[config.mk]
export PLATFORM = asap7
export DESIGN_NAME = onehot_seq_encoder
export DESIGN_NICKNAME = d
export VERILOG_FILES = /design/src/rtl/exp8_pkg.sv /design/src/rtl/onehot_encoder4.sv /design/src/rtl/onehot_seq_encoder.sv
export SDC_FILE = /design/constraint.sdc
export NUM_CORES = 1
export LEC_CHECK = 0
export ABC_CLOCK_PERIOD_IN_PS = 315
export BUFFER_PORTS_ARGS = -buffer_cell BUFx2_ASAP7_75t_R
export CAP_MARGIN = 15
export CORE_MARGIN = 2
export CORE_UTILIZATION = 45
export CORNER = BC
export DETAILED_ROUTE_END_ITERATION = 12
export PLACE_DENSITY = 0.78
export SKIP_LAST_GASP = 1
export SYNTH_ARGS = -nofsm -noshare
export SYNTH_HDL_FRONTEND = slang
export SYNTH_SLANG_ARGS = --single-unit
[constraint.sdc]
# times in ps, capacitances in fF
create_clock -name clockpulse -period 315 [get_ports clockpulse]
set_clock_uncertainty 20 [all_clocks]
set_input_delay 47.25 -clock clockpulse [delete_from_list [all_inputs] [get_ports clockpulse]]
set_output_delay 47.25 -clock clockpulse [all_outputs]
set_load 5 [all_outputs]
[src/rtl/exp8_pkg.sv]
// Shared types for the one-hot sequence checker: FSM states, sample classes, lock default.
// Combinational definitions only; no latency, no flow control.
package exp8_pkg;

  typedef enum logic [1:0] {
    SEARCH = 2'd0,
    TRACK  = 2'd1,
    LOCKED = 2'd2
  } seq_state_t;

  typedef enum logic [1:0] {
    ZERO   = 2'd0,
    ONEHOT = 2'd1,
    MULTI  = 2'd2
  } sample_cls_t;

  localparam int LOCK_STEPS_DEF = 4;

endpackage

[src/rtl/onehot_encoder4.sv]
// Classifies a 4-line bus as zero / one-hot / multi and encodes it to a 2-bit code.
// Purely combinational (0 cycles); no backpressure.
module onehot_encoder4
  import exp8_pkg::*;
(
  input  logic [3:0] decoder_in,
  output logic [1:0] sample_cls,
  output logic [1:0] code
);

  always_comb begin
    code = 2'd0;
    // Scan downwards so the lowest set bit is the one that sticks.
    for (int i = 3; i >= 0; i--) begin
      if (decoder_in[i]) code = 2'(i);
    end
  end

  always_comb begin
    sample_cls = ZERO;
    if (decoder_in != 4'b0000) begin
      sample_cls = ((decoder_in & (decoder_in - 4'd1)) != 4'b0000) ? MULTI : ONEHOT;
    end
  end

endmodule

[src/rtl/onehot_seq_encoder.sv]
// Encodes a one-hot bus each edge, checks the 0-1-2-3 up-count order and locks after a run of in-order steps.
// All outputs registered, 1-cycle latency; no backpressure (samples every edge).
module onehot_seq_encoder
  import exp8_pkg::*;
#(
  parameter int LOCK_STEPS = LOCK_STEPS_DEF,
  parameter int CNT_W      = 8
) (
  input  logic             clockpulse,
  input  logic             clear_,
  input  logic [3:0]       decoder_in,
  output logic [1:0]       encoder_out,
  output logic             valid,
  output logic             invalid_code,
  output logic             seq_err,
  output logic             locked,
  output logic [CNT_W-1:0] step_count
);

  localparam logic [3:0] LOCK_RUN = LOCK_STEPS[3:0];

  logic [1:0]       sample_cls;
  logic [1:0]       code;
  seq_state_t       state, state_n;
  logic [1:0]       prev, prev_n;
  logic [3:0]       run, run_n;
  logic [CNT_W-1:0] cnt_n;
  logic             valid_n, inv_n, err_n;
  logic             is_onehot, is_multi, in_order, is_repeat;

  onehot_encoder4 u_enc (
    .decoder_in (decoder_in),
    .sample_cls (sample_cls),
    .code       (code)
  );

  assign is_onehot = (sample_cls == ONEHOT);
  assign is_multi  = (sample_cls == MULTI);
  assign in_order  = is_onehot && (code == 2'(prev + 2'd1));
  assign is_repeat = is_onehot && (code == prev);

  always_comb begin
    state_n = state;
    prev_n  = prev;
    run_n   = run;
    cnt_n   = step_count;
    valid_n = is_onehot;
    inv_n   = 1'b0;
    err_n   = 1'b0;

    if (is_onehot) prev_n = code;

    unique case (state)
      SEARCH: begin
        if (is_onehot) begin
          run_n   = 4'd0;
          state_n = TRACK;
        end else if (is_multi) begin
          inv_n = 1'b1;
        end
      end
      TRACK, LOCKED: begin
        if (in_order) begin
          if (step_count != {CNT_W{1'b1}}) cnt_n = step_count + CNT_W'(1);
          // run only matters until lock is reached; it is frozen while LOCKED.
          if (state == TRACK) begin
            run_n = run + 4'd1;
            if (run_n == LOCK_RUN) state_n = LOCKED;
          end
        end else if (is_multi) begin
          inv_n   = 1'b1;
          run_n   = 4'd0;
          state_n = SEARCH;
        end else if (is_onehot && !is_repeat) begin
          err_n   = 1'b1;
          run_n   = 4'd0;
          state_n = TRACK;
        end
      end
      default: begin
        run_n   = 4'd0;
        state_n = SEARCH;
      end
    endcase
  end

  always_ff @(posedge clockpulse or negedge clear_) begin
    if (!clear_) begin
      state        <= SEARCH;
      prev         <= 2'd0;
      run          <= 4'd0;
      step_count   <= '0;
      valid        <= 1'b0;
      invalid_code <= 1'b0;
      seq_err      <= 1'b0;
    end else begin
      state        <= state_n;
      prev         <= prev_n;
      run          <= run_n;
      step_count   <= cnt_n;
      valid        <= valid_n;
      invalid_code <= inv_n;
      seq_err      <= err_n;
    end
  end

  assign encoder_out = prev;
  assign locked      = (state == LOCKED);

endmodule

### Word-level counts from Yosys, hierarchy flattened

Index checks and enable logic that the tools add are counted.

| cells by class | value |
|---|---|
| $add $sub $neg | 4 |
| equal/unequal tests | 12 |
| multiplexer cells | 27 |
| bitwise gates (word level) | 1 |
| reduce and logical (&&, ||, !) cells | 11 |

Operators by type and width:

| operator | number |
|---|---|
| $mux W2 | 12 |
| $mux W4 | 5 |
| $add A8 B1 Y8 const B | 1 |
| $ne A8 B8 Y1 const B | 1 |
| $pmux W4 S2 | 1 |
| $reduce_bool A4 Y1 | 2 |
| $mux W1 | 7 |
| $ne A3 B3 Y1 const B | 2 |
| $reduce_and A3 Y1 | 2 |
| $add A4 B1 Y4 const B | 1 |
| $and A4 B4 Y4 | 1 |
| $eq A2 B1 Y1 const B | 2 |
| $eq A2 B2 Y1 | 2 |
| $eq A2 B2 Y1 const B | 2 |
| $eq A4 B3 Y1 const B | 1 |
| $ne A4 B4 Y1 const B | 1 |
| $pmux W2 S2 | 1 |
| $reduce_and A4 Y1 | 1 |
| $sub A4 B1 Y4 const B | 1 |
| $logic_and A1 B1 Y1 | 3 |
| $add A2 B1 Y2 const B | 1 |
| $logic_not A2 Y1 | 1 |
| $ne A2 B2 Y1 const B | 1 |
| $pmux W1 S2 | 1 |
| other kinds (2) | 2 |

| word-level totals | value |
|---|---|
| flip-flop bits (word level) | 19 |
| input port bits | 6 |
| output and inout bits | 14 |

### Longest topological paths before layout

Gate-level depths: netlist (run 1).

| logic depth | value |
|---|---|
| depth in word-level cells | 13 |
| depth in mapped cells | 8 |
| depth with buffers taken out | 7 |

### Hierarchy

A second synthesis (run 1) with hierarchy kept.

| second synthesis, totals | value |
|---|---|
| cells, all modules | 126 |
| area, all modules | 17.948 µm² |

By module, submodules not included:

| module | times used | cells each | area an instance (µm²) | seq. area each (µm²) |
|---|---|---|---|---|
| onehot_seq_encoder | 1 | 111 | 16.315 | 7.203 |
| onehot_encoder4 | 1 | 15 | 1.633 | 0.000 |

### Least setup slack after synthesis (run 1)

Ideal clock, no wire load.

| path | value |
|---|---|
| path type | reg2reg |
| start point | register prev[1], in the netlist encoder_out[1] |
| end point | register state[1] |
| setup time | 5.8 ps |
| data arrival time | 213.2 ps |
| data required time | 289.2 ps |
| setup slack | 76.0 ps |
| cell stages (with the launch flop) | 8 |
| path buffers | 1 |
| period minus slack after synthesis | 239.0 ps |
| cell sequence | DFFASRHQNx1 > BUFx4f > OA211x2 > AO21x1 > AO21x2 > NAND3x2 > AOI221x1 > OA222x2 |

| between the ends | value |
|---|---|
| cells in the longest elaborated chain, start to end | 6 |
| elaborated cells between the ends (all ways) | 13 |
| those cells by class | add/sub (1); eq/ne (5); mux (2); reduce/logical (5) |

Ends and longest elaborated chain:

| item | line | RTL |
|---|---|---|
| start: declaration | onehot_seq_encoder.sv:25 | `logic [1:0] prev, prev_n;` |
| start signal: assignment | onehot_seq_encoder.sv:98 | `prev <= prev_n;` |
| branches (longest 6 deep; another with $add A2 B1 Y2) | n/a |  |
| end signal: assignment | onehot_seq_encoder.sv:97 | `state <= state_n;` |
| end: declaration | onehot_seq_encoder.sv:24 | `seq_state_t state, state_n;` |

Parallel ways; which one is timed is not known.
A chain may end at the register's enable or synchronous reset.

### Worst setup path after layout (run 1)

Ends and elaborated chain as after synthesis.

==> impl_metrics.ini, run 1 <==
[synth]
avgSynthCellArea_um2 = 0.131
synthFlopType = DFFASRHQNx1
synth.top_cell.area_share = 0.354
synthCells = 156
seq_area_frac_synth = 0.354
synth.area.top_cells = DFFASRHQNx1 (35%), AO21x1 (5.6%), INVx1 (5.2%), AND3x1 (4.3%), NOR2x1 (3.9%)
yosys.area.top_type = DFFASRHQNx1
yosys_warnings = 1
netlist_area_um2 = 20.4
async_flop_share = 1.00
ys_ff_latch = 19
ys_types = 36

[worst_setup_path]
cp_max_fo = 14
r2r-start = encoder_out[1]$_DFFE_PN0P_
path_cells = OA211x2 > AO21x1 > AO21x2 > NAND3x2 > AOI221x1 > OA222x2
arrival_ps = 275
worstPathRequired_ps = 326
startpoint = encoder_out[1]$_DFFE_PN0P_
worst_setup_path_start_kind = register
slowest_stage = DFFASRHQNx1
cp_slowest_stage_delay_ps = 76
cp-end-kind = register
crit_buf_inv = 0
criticalPathCategory = reg -> reg
critPathTopFamily = compound AO/OA/AOI/OAI gates

[timing]
final-max-slew-violation-count = 0
hold_slack_ps = 10.1
finalCritPeriodShare = 0.840
finalSetupViolCount = 0
relSlewSlack = 0.730
fin_tns_setup_ps = 0
grt_setup_unrepaired = no
fin_crit_ps = 265
final_hold_viol_count = 0
worst_slew_pin_slew_ps = 86.5
fmax_ghz = 3.78

[power_and_ir_drop]
peakVddDrop_mv = 2.32
total_power_uw = 301
leakagePower_uw = 0.0120
powerDensity_nw_per_um2 = 12800

[drt]
first_pass_iters = 2
dr_total_vias = 1478
vias_per_cell = 6.24
drt_wl_total_um = 353
drt-initial-drc-count = 60
wl_per_cell_um = 1.49
ant_nets = 0
drc = 0

[floorplanning]
core_um2 = 43.0
start_util = 0.473
die_x_um = 10.7
die_area_um2 = 115
rows = 24
ios = 20
die_h_um = 10.7

[global_route]
grt_pass1_vias = 1312
grt_remaining_overflow = 0
grt_start_max_net_pins = 20
grt_use_total = 0.0385
grt_pass1_wl_um = 591

[finish]
antenna_cells = 0
finalCoreUtilization = 0.547
nets = 196
drive_gt1_frac = 0.302
syn_to_final_growth_pct = 15.5

[placed_design]
gp_congestion = 0.529
dp.final_hpwl_um = 282
port_buffers = 19

[clock_network]
h-tree-depth = 1
path_clk_slew_ps = 22
clock-sinks = 19
clock_latency_ps = 34
cts_buffer_depth = 2
cts_tree = built
numCtsBuffers = 3
cts-root-buf = BUFx2

[run_status]
status = complete, no violations

[worst_hold_path]
hold_class = in -> async

[flow_run]
maxCapViolCount = 0
-- final timing paths --
| check | endpoint | slack [ps] | cells after the start |
|---|---|---|---|
| worst max-delay path | state[1]$_DFFE_PN0P_ | 50 | 6 |
| worst min-delay path | encoder_out[1]$_DFFE_PN0P_ | 10 | 2 |
| worst max register to register | state[1]$_DFFE_PN0P_ | 50 | 6 |
| worst min register to register | step_count[7]$_DFFE_PN0P_ | 20 | 1 |
| max in group asynchronous | step_count[5]$_DFFE_PN0P_ | 252 | 2 |
| min in group clockpulse | step_count[7]$_DFFE_PN0P_ | 20 | 1 |
-- per-stage QoR --
step	setup WS, ps	instances	area (um2)
2_1_floorplan	76.0	174	21.2
3_3_place_gp	39.7	232	23.0
3_5_place_dp	36.3	232	23.0
4_1_cts	53.5	237	23.5
5_1_grt	44.1	237	23.5
6_report	50.4	237	23.5
-- routing by layer --
layer / global-route usage / vias up / routed length [um]
M7: 0 / - / 0
M6: 0 / 0 / 0
M5: 0.0133 / 0 / 7
M4: 0.0129 / 5 / 39
M3: 0.0682 / 78 / 158
M2: 0.0942 / 816 / 148
M1: - / 579 / -
-- cells by family after synthesis --
group                      count (synthesis)  share of synthesized area
buffers and inverters                     36                      0.107
AOI/OAI and AO/OA                         40                      0.226
xor gates and xnor gates                   7                     0.0573
and+or+nand+nor                           51                      0.241
other                                      1                    0.00215
DFF                                       19                      0.354
adders and majority gates                  2                     0.0129
-- cell usage in the layout (no fill, tap or decap), types with 2 or more instances in the layout --
cell type / n
OR4x1: 3
AO32x1: 2
INVx2: 2
OR5x1: 4
INVx1: 24
OR3x1: 7
OA21x2: 7
AOI21x1: 4
BUFx2: 23
NAND2x1: 5
AND2x2: 7
OR2x2: 3
AND3x1: 10
MAJx2: 2
XNOR2x1: 3
OA211x2: 2
AO21x1: 13
NOR2x1: 9
OA222x2: 2
TIEHIx1: 19
XNOR2x2: 2
AO221x1: 5
DFFASRHQNx1: 19
XOR2x2: 2
-- layout make-up --
cell class / instances / area (um2)
fill: 248 / 19.5
clock buffer: 4 / 0.452
timing repair buffer: 20 / 1.46
sequential: 19 / 7.20
multi-input combinational: 100 / 10.9
tie: 19 / 0.831
tap: 48 / 1.40
inverter: 27 / 1.25
-- where the power goes --
| part | switching, uW | leakage, uW | internal, uW |
|---|---|---|---|
| sequential | 27.0 | 0.00212 | 91.0 |
| clock | 27.2 | 0.000359 | 34.3 |
| combinational | 69.5 | 0.00952 | 52.4 |
| total | 124 | 0.0120 | 178 |
-- state kept, by name (all words and copies together), names as in the netlist --
signal,flops
encoder_out,2
valid,1
state,2
step_count,8
invalid_code,1
run,4
seq_err,1
-- Yosys cell counts, drive strengths merged (3+ instances only) --
master / instances
AO221: 5
XNOR2: 5
OR4: 3
OR5: 4
OR2: 3
NAND2: 5
NOR2: 10
AND2: 7
OA21: 7
AO21: 14
BUF: 9
AOI21: 4
INV: 27
OR3: 7
DFFASRHQN: 19
AND3: 10
-- what timing repair did --
item	in CTS	in global routing
hold endpoints to repair	18	0
hold buffers	1	0
resized for setup	0	0
setup buffers	0	0
Power figures use the tool's default switching activity.
==> run 2: changes to the inputs <==
--- a/config.mk
+++ b/config.mk
@@ -5,7 +5,8 @@
 export SDC_FILE = /design/constraint.sdc
 export NUM_CORES = 1
 export LEC_CHECK = 0
-export ABC_CLOCK_PERIOD_IN_PS = 315
+export ABC_AREA = 1
+export ABC_CLOCK_PERIOD_IN_PS = 275
 export BUFFER_PORTS_ARGS = -buffer_cell BUFx2_ASAP7_75t_R
 export CAP_MARGIN = 15
 export CORE_MARGIN = 2
==> constraint.sdc (replaced) <==
# times in ps, capacitances in fF
create_clock -name clockpulse -period 275 [get_ports clockpulse]
set_clock_uncertainty 20 [all_clocks]
set_input_delay 41.25 -clock clockpulse [delete_from_list [all_inputs] [get_ports clockpulse]]
set_output_delay 41.25 -clock clockpulse [all_outputs]
set_load 5 [all_outputs]
==> run 2 against run 1 <==
  * Wire length fell by 3.7%
  * Global-route usage is essentially flat
  * Sequential power increased by 19%
  * Register-to-register slack got worse by 24 ps
  * Setup slack worse by 24 ps
  * Sequential cell count unchanged
  * Critical path depth grew 3
  * Cell count is 1.3% higher
  * Maximum frequency is 6.3% higher
  * Worst hold slack got worse by 6.9 ps
  * Core utilization up 4.3 points
  * Combinational power rose by 140%
==> impl_metrics.ini, run 2 <==
[finish]
antenna_cells = 0
finalCoreUtilization = 0.589
layout_common_cells = INVx1 (24), BUFx2 (24), DFFASRHQNx1 (19), TIEHIx1 (19)
instances_no_fill = 240
nets = 201
drive_gt1_frac = 0.284
final_area_um2 = 23.9
reg.largest.list = step_count (8), run (4)
regMostFlops = step_count
syn_to_final_growth_pct = 21.1
fillers = 214
largest_reg_flops = 8

[drt]
vias_per_cell = 5.58
drc = 0
drt_wl_total_um = 340
first_pass_iters = 2
dr_total_vias = 1338
drt-initial-drc-count = 26
ant_nets = 0
wl_per_cell_um = 1.42

[clock_network]
clock-sinks = 19
path_clk_slew_ps = 23
clock_latency_ps = 33
h-tree-depth = 1
cts_tree = built
ctsResizeCount = 0
numCtsBuffers = 3
postCtsSetupBuffers = 0
cts_buffer_depth = 2
cts-root-buf = BUFx2

[worst_setup_path]
arrival_ps = 250
worst_setup_path_start_kind = register
worstPathRequired_ps = 276
criticalPathCategory = reg -> reg
r2r-start = step_count[0]$_DFFE_PN0P_
cp-end-kind = register
cp_max_fo = 4
startpoint = step_count[0]$_DFFE_PN0P_

[global_route]
grt_pass1_wl_um = 576
grt_start_max_net_pins = 20
grt_pass1_vias = 1310
grt_use_total = 0.0388
grt_remaining_overflow = 0

[synth]
ys_types = 21
synthFlopType = DFFASRHQNx1
ys_ff_latch = 19
synth_common_cells = INVx1 (24), DFFASRHQNx1 (19), NAND2x1 (18), OAI21x1 (18), NOR2x1 (15)
synth.area.top_cells = DFFASRHQNx1 (36%), OAI21x1 (11%), NAND2x1 (8.0%), XOR2x2 (7.3%), NOR2x1 (6.6%)
synthCells = 148
seq_area_frac_synth = 0.365
netlist_area_um2 = 19.7
synth_most_common_cell = INVx1
async_flop_share = 1.00
yosys.area.top_type = DFFASRHQNx1
synth.top_cell.area_share = 0.365
avgSynthCellArea_um2 = 0.133
yosys_warnings = 1

[timing]
relSlewSlack = 0.796
worst_slew_pin_slew_ps = 65.3
finalSetupViolCount = 0
finalCritPeriodShare = 0.905
fin_tns_setup_ps = 0
final_hold_viol_count = 0
fin_crit_ps = 249
grt_setup_unrepaired = no
final-max-slew-violation-count = 0
fmax_ghz = 4.02

[placed_design]
placed_area_um2 = 23.5
port_buffers = 19
dp.final_hpwl_um = 291
placedCellCount = 235
gp_congestion = 0.513

[floorplanning]
ios = 20
core_um2 = 40.6
start_util = 0.487
die_area_um2 = 113
die_x_um = 10.6
rows = 23
die_h_um = 10.6

[worst_hold_path]
hold_class = in -> async

[flow_run]
maxCapViolCount = 0

[power_and_ir_drop]
total_power_uw = 480
peakVddDrop_mv = 5.76
powerDensity_nw_per_um2 = 20100
leakagePower_uw = 0.0120

[run_status]
status = complete, no violations
==> run 2: cell types whose count changed in the layout (fill, tap and decap cells not counted), moves of 5 or more <==
cell / change
NOR2x1: +6
NAND2x1: +13
OAI21x1: +17
AO221x1: -5
AO21x1: -7
AND3x1: -6
XOR2x2: +7
BUFx3: +5
OR3x1: -7
==> run 2: report_power, final <==
part | total (uW) | switching [uW] | internal, uW
combinational | 289 | 180 | 109
clock | 50.5 | 31.1 | 19.5
sequential | 140 | 24.5 | 115
==> run 2: logic make-up after synthesis <==
kind of cell,synth area share
other cells,0.00222
compound gates,0.196
flops,0.365
buf+inv,0.0694
xor+xnor,0.0982
simple gates,0.270
==> run 2: layer usage <==
layer / wire (um) / GRT usage / vias to the layer above
M1: - / - / 535
M2: 128 / 0.0849 / 732
M3: 163 / 0.0748 / 61
M4: 35 / 0.0151 / 10
M5: 12 / 0.0144 / 0
M6: 0 / 0 / 0
M7: 0 / 0 / -
==> run 2: critical path: stages, from the launching register on <==
cell and delay (ps):
DFFASRHQNx1 55, NOR2x1 17, NAND2x1 15, NOR2x1 12
AND2x2 19, NAND2x1 12, NOR2x1 13, NAND2x1 18
AND3x1 27, XOR2x2 26
==> run 2: worst paths after layout <==
| path | end | slack, ps | depth (start not counted) |
|---|---|---|---|
| worst max-delay path | step_count[5]$_DFFE_PN0P_ | 26 | 9 |
| min in group clockpulse | encoder_out[1]$_DFFE_PN0P_ | 9 | 3 |
| worst max register to register | step_count[5]$_DFFE_PN0P_ | 26 | 9 |
| worst min register to register | step_count[4]$_DFFE_PN0P_ | 21 | 1 |
| worst min-delay path | step_count[2]$_DFFE_PN0P_ | 3 | 2 |
| max in group asynchronous | state[1]$_DFFE_PN0P_ | 215 | 2 |
==> run 2: what timing repair did <==
action                     4_1_cts  5_1_grt
hold endpoints to repair        19        0
setup endpoints to repair        0        0
hold buffers                     1        0
==> run 2: per-stage QoR <==
| step | worst slack [ps] | hold slack [ps] |
|---|---|---|
| 2_1_floorplan | 36.0 | 4.35 |
| 3_3_place_gp | 28.4 | 19.4 |
| 3_5_place_dp | 25.1 | 21.1 |
| 4_1_cts | 26.1 | 3.88 |
| 5_1_grt | 17.0 | 2.10 |
| 6_report | 26.0 | 3.20 |
==> run 2: area by class of cell <==
type | count | area (um2) | share of cell area
clock buffers | 4 | 0.292 | 0.0122
inverters | 27 | 1.22 | 0.0512
well taps | 46 | 1.34 | 0.0561
repair buffers | 25 | 1.90 | 0.0793
multi-input cells | 100 | 11.1 | 0.465
tie cells | 19 | 0.831 | 0.0348
flip-flops and latches | 19 | 7.20 | 0.301
